## config.mk

```make
export PLATFORM = asap7
export DESIGN_NAME = sdram_read_arb
export DESIGN_NICKNAME = d
export VERILOG_FILES = /design/src/rtl/sdram_read_arb.sv
export SDC_FILE = /design/constraint.sdc
export NUM_CORES = 1
export LEC_CHECK = 0
export BUFFER_PORTS_ARGS = -buffer_cell BUFx3_ASAP7_75t_R
export CAP_MARGIN = 15
export CELL_PAD_IN_SITES_DETAIL_PLACEMENT = 1
export CELL_PAD_IN_SITES_GLOBAL_PLACEMENT = 2
export CORE_ASPECT_RATIO = 1.1
export CORE_MARGIN = 0.75
export CORE_UTILIZATION = 26
export CORNER = BC
export CTS_BUF_LIST = BUFx4_ASAP7_75t_R
export CTS_CLUSTER_SIZE = 28
export DETAILED_ROUTE_END_ITERATION = 6
export PLACE_DENSITY_LB_ADDON = 0.1
export REMOVE_ABC_BUFFERS = 1
export SYNTH_ARGS = -nofsm -noshare
export SYNTH_HDL_FRONTEND = slang
export SYNTH_SLANG_ARGS = --single-unit
```

## constraint.sdc

```tcl
# times in ps, capacitances in fF
create_clock -name clk -period 150 [get_ports clk]
set_input_delay 15 -clock clk [delete_from_list [all_inputs] [get_ports clk]]
set_output_delay 15 -clock clk [all_outputs]
set_load 0.5 [all_outputs]
```

## src/rtl/sdram_read_arb.sv

```systemverilog
// Round-robin arbiter sharing one SDRAM burst-read port among several cache miss handlers.
// Valid/ready: the controller takes the burst on the cycle where sd_readReq && sd_ready are both high at posedge clk.
module sdram_read_arb #(
  parameter int NUM_REQ   = 3,
  parameter int ADDR_W    = 25,
  parameter int MAX_TRANS = 16,
  parameter int TS_W      = $clog2(MAX_TRANS),
  localparam int PTR_W    = (NUM_REQ > 1) ? $clog2(NUM_REQ) : 1
) (
  input  logic                      clk,
  input  logic                      rst,
  input  logic [NUM_REQ*ADDR_W-1:0] addr_cache_to_sdram,
  input  logic [NUM_REQ*TS_W-1:0]   transSize,
  input  logic [NUM_REQ-1:0]        readReq,
  output logic [NUM_REQ-1:0]        readValid_out,
  output logic [NUM_REQ*32-1:0]     readData,
  output logic [NUM_REQ-1:0]        doneRead,
  output logic                      sd_readReq,
  output logic [ADDR_W-1:0]         sd_addr,
  output logic [TS_W-1:0]           sd_size,
  input  logic                      sd_ready,
  input  logic                      sd_rvalid,
  input  logic [31:0]               sd_rdata,
  output logic                      busy,
  output logic                      err_spurious,
  output logic [1:0]                dbg_state,
  output logic [PTR_W-1:0]          dbg_rr_ptr
);

  typedef enum logic [1:0] {
    S_IDLE  = 2'd0,
    S_ISSUE = 2'd1,
    S_DATA  = 2'd2
  } state_t;

  state_t             r_state;
  state_t             w_state_nxt;
  logic [PTR_W-1:0]   r_rr_ptr;
  logic [PTR_W-1:0]   r_grant;
  logic [PTR_W-1:0]   w_pick;
  logic               w_found;
  logic [TS_W-1:0]    r_beat_cnt;
  logic [31:0]        r_rdata;
  logic [ADDR_W-1:0]  w_addr_arr [NUM_REQ];
  logic [TS_W-1:0]    w_size_arr [NUM_REQ];
  logic [NUM_REQ-1:0] w_grant_oh;
  logic               w_grant_en;
  logic               w_accept;
  logic               w_beat;
  logic               w_last;
  logic               w_spurious;

  for (genvar gi = 0; gi < NUM_REQ; gi++) begin : g_unpack
    assign w_addr_arr[gi] = addr_cache_to_sdram[gi*ADDR_W +: ADDR_W];
    assign w_size_arr[gi] = transSize[gi*TS_W +: TS_W];
  end

  assign w_grant_oh = NUM_REQ'(1) << r_grant;
  assign readData   = {NUM_REQ{r_rdata}};
  assign busy       = (r_state != S_IDLE);
  assign dbg_state  = r_state;
  assign dbg_rr_ptr = r_rr_ptr;

  // First requester at or after rr_ptr, wrapping around the index space.
  always_comb begin : p_pick
    int k;
    k       = 0;
    w_found = 1'b0;
    w_pick  = '0;
    for (int i = 0; i < NUM_REQ; i++) begin
      k = (int'(r_rr_ptr) + i) % NUM_REQ;
      if (!w_found && readReq[k[PTR_W-1:0]]) begin
        w_found = 1'b1;
        w_pick  = k[PTR_W-1:0];
      end
    end
  end

  always_comb begin
    w_state_nxt = r_state;
    w_grant_en  = 1'b0;
    w_accept    = 1'b0;
    w_beat      = 1'b0;
    w_last      = 1'b0;
    w_spurious  = 1'b0;
    case (r_state)
      S_IDLE: begin
        w_spurious = sd_rvalid;
        if (w_found) begin
          w_grant_en  = 1'b1;
          w_state_nxt = S_ISSUE;
        end
      end
      S_ISSUE: begin
        w_spurious = sd_rvalid;
        if (sd_readReq && sd_ready) begin
          w_accept    = 1'b1;
          w_state_nxt = S_DATA;
        end
      end
      S_DATA: begin
        if (sd_rvalid) begin
          w_beat = 1'b1;
          if (r_beat_cnt == '0) begin
            w_last      = 1'b1;
            w_state_nxt = S_IDLE;
          end
        end
      end
      default: w_state_nxt = S_IDLE;
    endcase
  end

  always_ff @(posedge clk or negedge rst) begin
    if (!rst) r_state <= S_IDLE;
    else      r_state <= w_state_nxt;
  end

  always_ff @(posedge clk or negedge rst) begin
    if (!rst) begin
      r_rr_ptr      <= '0;
      r_grant       <= '0;
      r_beat_cnt    <= '0;
      r_rdata       <= '0;
      readValid_out <= '0;
      doneRead      <= '0;
      sd_readReq    <= 1'b0;
      sd_addr       <= '0;
      sd_size       <= '0;
      err_spurious  <= 1'b0;
    end else begin
      readValid_out <= '0;
      doneRead      <= '0;
      if (w_spurious) err_spurious <= 1'b1;
      if (w_grant_en) begin
        r_grant    <= w_pick;
        sd_addr    <= w_addr_arr[w_pick];
        sd_size    <= w_size_arr[w_pick];
        sd_readReq <= 1'b1;
      end
      if (w_accept) begin
        sd_readReq <= 1'b0;
        r_beat_cnt <= sd_size;
      end
      if (w_beat) begin
        r_rdata       <= sd_rdata;
        readValid_out <= w_grant_oh;
        // Count stops at zero on the final beat so it never wraps.
        if (!w_last) r_beat_cnt <= r_beat_cnt - 1'b1;
      end
      if (w_last) begin
        doneRead <= w_grant_oh;
        r_rr_ptr <= (r_grant == PTR_W'(NUM_REQ-1)) ? '0 : r_grant + 1'b1;
      end
    end
  end

endmodule
```

# --- Word level (Yosys, flattened, before mapping) ---
# Index checks and enable logic that the tools add are counted.
op_classes:
  n_addsub: 4
  div: 3
  order_cmp: 4
  eq_ne: 7
  shifts: 1
  mux: 41
  bitwise_logic: 1
  n_reduce_logical: 11
ops:
  columns: ["cell", "n"]
  rows:
  - ["32-bit by 3-bit remainder unit with 32-bit output, second input constant", 2]
  - ["25-bit binary-select mux with 2-bit select", 1]
  - ["25-bit 2-to-1 mux", 2]
  - ["3-bit by 3-bit remainder unit with 32-bit output, second input constant", 1]
  - ["4-bit 2-to-1 mux", 5]
  - ["1-bit 2-to-1 mux", 18]
  - ["2-bit 2-to-1 mux", 8]
  - ["2-bit by 3-bit < comparator with 1-bit output, second input constant", 3]
  - ["4-bit binary-select mux with 2-bit select", 1]
  - ["2-bit inequality test, second input constant", 4]
  - ["1-bit binary-select mux with 2-bit select", 3]
  - ["3-bit 2-to-1 mux", 2]
  - ["2-bit one-hot mux with 3 select lines", 1]
  - ["2-bit == test, second input constant", 2]
  - ["4-bit zero test", 1]
  - ["4-bit AND reduction", 1]
  - ["2-bit nonzero test", 2]
  - ["4-bit by 1-bit subtractor with 4-bit output, second input constant", 1]
  - ["2-bit by 1-bit adder with 3-bit output, second input constant", 1]
  - ["2-bit by 2-bit adder with 3-bit output, second input constant", 1]
  - ["3-bit >= comparator, second input constant", 1]
  - ["1-bit logical AND", 3]
  - ["2-bit NOT with 3-bit output", 1]
  - ["1-bit by 2-bit left shift with 3-bit output, first input constant", 1]
  - ["5 further kinds", 6]
word_totals:
  register_bits: 79
  inputBits: 126
  out_inout_bits: 138
  wordCells: 83

# --- Logic depth before layout (Yosys ltp) ---
logic_depth:
  word_depth: 14
  ltp_mapped: 6
  ltp_nobuf: 4

# --- Worst setup path before layout ---
# OpenSTA, ideal clock, no wires.
synth_timing:
  kind: "reg2reg"
  from: "register r_rr_ptr[0] (netlist: dbg_rr_ptr[0])"
  to: "register sd_addr[0]"
  setup_ps: 14.7
  arrival_ps: 151.3
  required_ps: 135.3
  setup_slack_ps: -16.0
  stages_incl_launch_ff: 6
  path_buffers: 1
  synth_period_minus_slack_ps: 166.0
  cell_sequence: "DFFASRHQNx1 -> AO21x1 -> AOI221x1 -> BUFx2 -> AND3x1 -> AO211x2"
synth_via:
  elab_chain_cells: 14
  elab_cells_between_ends: 27
  cone_classes: "2 x add/sub; 3 x div; 17 x mux; 1 x bitwise; 4 x reduce/logical"
synth_lines:
  columns: ["element", "line", "rtl"]
  rows:
  - ["start: declaration", "38", "logic [PTR_W-1:0] r_rr_ptr;"]
  - ["start signal: assignment", "153", "r_rr_ptr <= (r_grant == PTR_W'(NUM_REQ-1)) ? '0 : r_grant + 1'b1;"]
  - ["branches (longest 14 deep; another with 32-bit by 3-bit remainder unit with 32-bit output)", null, null]
  - ["end signal: assignment", "137", "sd_addr <= w_addr_arr[w_pick];"]
  - ["end: declaration", "19", "output logic [ADDR_W-1:0] sd_addr,"]
# Several ways; the timed one is not identified. The select of a mux whose other input is x is not followed.
# A chain may end at the register's enable or synchronous reset.

# --- Worst setup path in the final report ---
layout_timing:
  from: "register r_rr_ptr[0] (netlist: dbg_rr_ptr[0])"
  to: "register sd_size[3]"
layout_via:
  elab_chain_cells: 14
  elab_cells_between_ends: 27
  cone_classes: "2 x add/sub; 3 x div; 17 x mux; 1 x bitwise; 4 x reduce/logical"
layout_lines:
  columns: ["element", "line", "rtl"]
  rows:
  - ["branches (longest 14 deep; another with 32-bit by 3-bit remainder unit with 32-bit output)", null, null]
  - ["end signal: assignment", "138", "sd_size <= w_size_arr[w_pick];"]
  - ["end: declaration", "20", "output logic [TS_W-1:0] sd_size,"]
# Several ways; the timed one is not identified. The select of a mux whose other input is x is not followed.

==> metrics.yaml <==
synth:
  synth_xor_area_frac: 0.00235
  ys_warn_count: 1
  syn_inst: 493
  ys_ff_latch: 79
  yosys-top-cells-count: "BUFx2, DFFASRHQNx1, INVx1"
  synth_cell_types: 35
  seq_area_frac_synth: 0.439
  synth-simple-area-share: 0.160
  synthTopCellsByArea: "DFFASRHQNx1, AO211x2, BUFx2"
  synth_area_per_cell_um2: 0.138
  yosysTopAreaCellShare: 0.439
  yosysTopAreaCell: "DFFASRHQNx1"
  synth_compound_area_frac: 0.226
  synthAdderAreaFrac: 0
  synth-async-reset-ratio: 1.00
  synth-main-ff-cell: "DFFASRHQNx1"
  synth_comb_area_leader: "compound AO/OA/AOI/OAI gates"
  synth_area_um2: 68.2
global_route:
  grt_overflow: 0
  grt_pass1_wl_um: 3430
  grt_max_degree: 31
  grtUsageTotal: 0.0861
  grt_pass1_vias: 6811
hold_path:
  hold_path_class: "input pin to register"
  min_path_cells: 4
critical_path:
  max_stage_delay_ps: 58
  arrival_ps: 214
  start_kind: "register"
  path_depth: 5
  r2r_cells: 5
  critPathBufInv: 1
  end_kind: "register"
  crit_fanout: 30
  path_cells: "AO21x1 > AOI221x1 > BUFx10 > AND3x1 > AO211x2"
  critical-path-slowest-cell: "DFFASRHQNx1"
  critPathTopFamily: "flip-flops"
  required_ps: 185
  path_class: "register to register"
sta:
  finalWorstPathRequiredPeriod_ps: 179
  slew_viol_final: 0
  setup_tns_ps: -1461
  fmaxAchievable_ghz: 5.58
  slew_headroom: 0.712
  worst_slack_ps: -29.2
  setup_viol: 81
  worst_pin_slew_ps: 92.2
  rsz0062_at_grt: "yes"
  hold_viol_final: 0
  post-route-period-util: 1.19
  finClkSkew_ps: 3.28
clock_network:
  cts_buffers: 9
  clkSlewWorstSetupHoldPaths_ps: 20
  cts_tree: "done"
  cts_buffer_depth: 2
  root_buffer: "BUFx4"
  clkLatencyLatePin_ps: 49
  cts_sinks: 79
  h-tree-depth: 3
finish:
  instances_no_fill: 1157
  final_cell_area_um2: 118
  drive_gt1_frac: 0.621
  diodes: 0
  fill_cells: 1794
  area_delta_synth_final_pct: 73.2
  nNetsFinal: 1155
job:
  cap_violations: 0
route:
  drc: 0
  antenna_left: 0
  wirelength_um: 2310
  wl_per_cell_um: 2.00
  num_vias: 6777
  drt_iter0_drc: 72
  viasPerCell: 5.86
  drtPass1Iterations: 4
outcome:
  status: "complete, but fails checks"
  failed_checks: "negative setup slack"
pwr:
  p_per_area_mw_per_mm2: 45800
  leakage_nw: 66.3
  ir_drop_mv: 14.9
floorplan:
  dieArea_um2: 313
  initial_utilization: 0.265
  core-area_um2: 258
  die-height_um: 18.5
  rows: 62
  die_w_um: 16.9
  pin_count: 264
place:
  dpl.hpwl_um: 1540
  placed_cell_area_um2: 94.9
  place.gp.congestion: 0.557
  io_buffers: 263
  place_inst: 901
## path summary, 6_finish.rpt
path | start | to | slack (ps)
min in group asynchronous | rst | r_rdata[9]$_DFFE_PN0P_ | 14
worst max register to register | dbg_rr_ptr[0]$_DFFE_PN0P_ | sd_size[3]$_DFFE_PN0P_ | -29
worst min-delay path | addr_cache_to_sdram[12] | sd_addr[12]$_DFFE_PN0P_ | 2
max in group asynchronous | rst | sd_addr[8]$_DFFE_PN0P_ | 94
worst max-delay path | dbg_rr_ptr[0]$_DFFE_PN0P_ | sd_size[3]$_DFFE_PN0P_ | -29
worst min register to register | sd_size[0]$_DFFE_PN0P_ | r_beat_cnt[0]$_DFF_PN0_ | 44
## logic make-up after synthesis
logic type / count (synthesis)
buffers and inverters: 181
and+or+nand+nor: 120
AOI/OAI and AO/OA: 111
DFF: 79
xor gates and xnor gates: 1
other: 1
## worst reg2reg max path, stage by stage, from the launching register on
cell and delay [ps]:
DFFASRHQNx1 58, AO21x1 22, AOI221x1 13, BUFx10 24, AND3x1 31, AO211x2 18
## cell type report
| type | instances | area, um^2 | area share |
|---|---|---|---|
| tap | 124 | 3.62 | 0.0306 |
| clock inverter | 6 | 0.452 | 0.00382 |
| tie | 79 | 3.46 | 0.0292 |
| multi-input combinational | 233 | 28.6 | 0.242 |
| sequential | 79 | 29.9 | 0.253 |
| clock buffer | 9 | 0.919 | 0.00777 |
| inverter | 83 | 3.83 | 0.0324 |
| timing repair buffer | 544 | 47.4 | 0.401 |
## flip-flops by register name, summed over array words and instances, names as in the netlist
register	cells
dbg_state	2
err_spurious	1
r_rdata	32
dbg_rr_ptr	2
r_beat_cnt	4
sd_size	4
readValid_out	3
doneRead	3
r_grant	2
sd_addr	25
sd_readReq	1
## stage by stage
stage	hold slack, ps	power, mW	setup slack [ps]	utilization
after floorplan	-1.90	2.89	-67.7	-
after global placement	23.1	4.47	-20.9	0.368
after detailed placement	23.2	4.50	-23.0	0.368
after CTS	-1.06	5.38	-26.2	0.448
after global routing	-0.364	5.63	-31.8	0.459
final	2.29	5.41	-29.2	0.459
## repair_timing
action | CTS | global route
endpoints found under the setup margin | 81 | 82
cloned | 7 | 1
hold buffers | 188 | 32
pin swaps | 40 | 12
setup buffers | 14 | 0
resized for setup | 76 | 9
hold endpoints to repair | 88 | 25
## cells in the final DEF (no fill, tap or decap), drive strengths merged
master and count:
BUF 553, INV 89, DFFASRHQN 79, TIEHI 79, AND3 65, AO21 40
AND2 35, AO32 30, AO211 29, AND4 6, OR3 5, OA211 3
OR2 3, NAND2 3, AOI221 2, OR4 2, OAI22 1, NOR2 1
AOI211 1, AOI21 1, OA21 1, OAI21 1, AO22 1, AND5 1
XOR2 1, AOI22 1
## routing by layer
layer  GRT usage  wire length, um  part of all wire  up-vias
M1             -                -                 -     2593
M2         0.171              844              0.36     3646
M3         0.181             1120              0.48      429
M7             0                0                 0        -
M4        0.0470              281              0.12      109
M6             0                0                 0        0
M5        0.0217               71             0.031        0
## report_power, final
part / internal [mW] / switching [mW] / total [mW]
Clock: 0.164 / 0.297 / 0.462
Combinational: 2.14 / 1.39 / 3.53
Sequential: 1.27 / 0.149 / 1.42
Power figures use the tool's default switching activity.
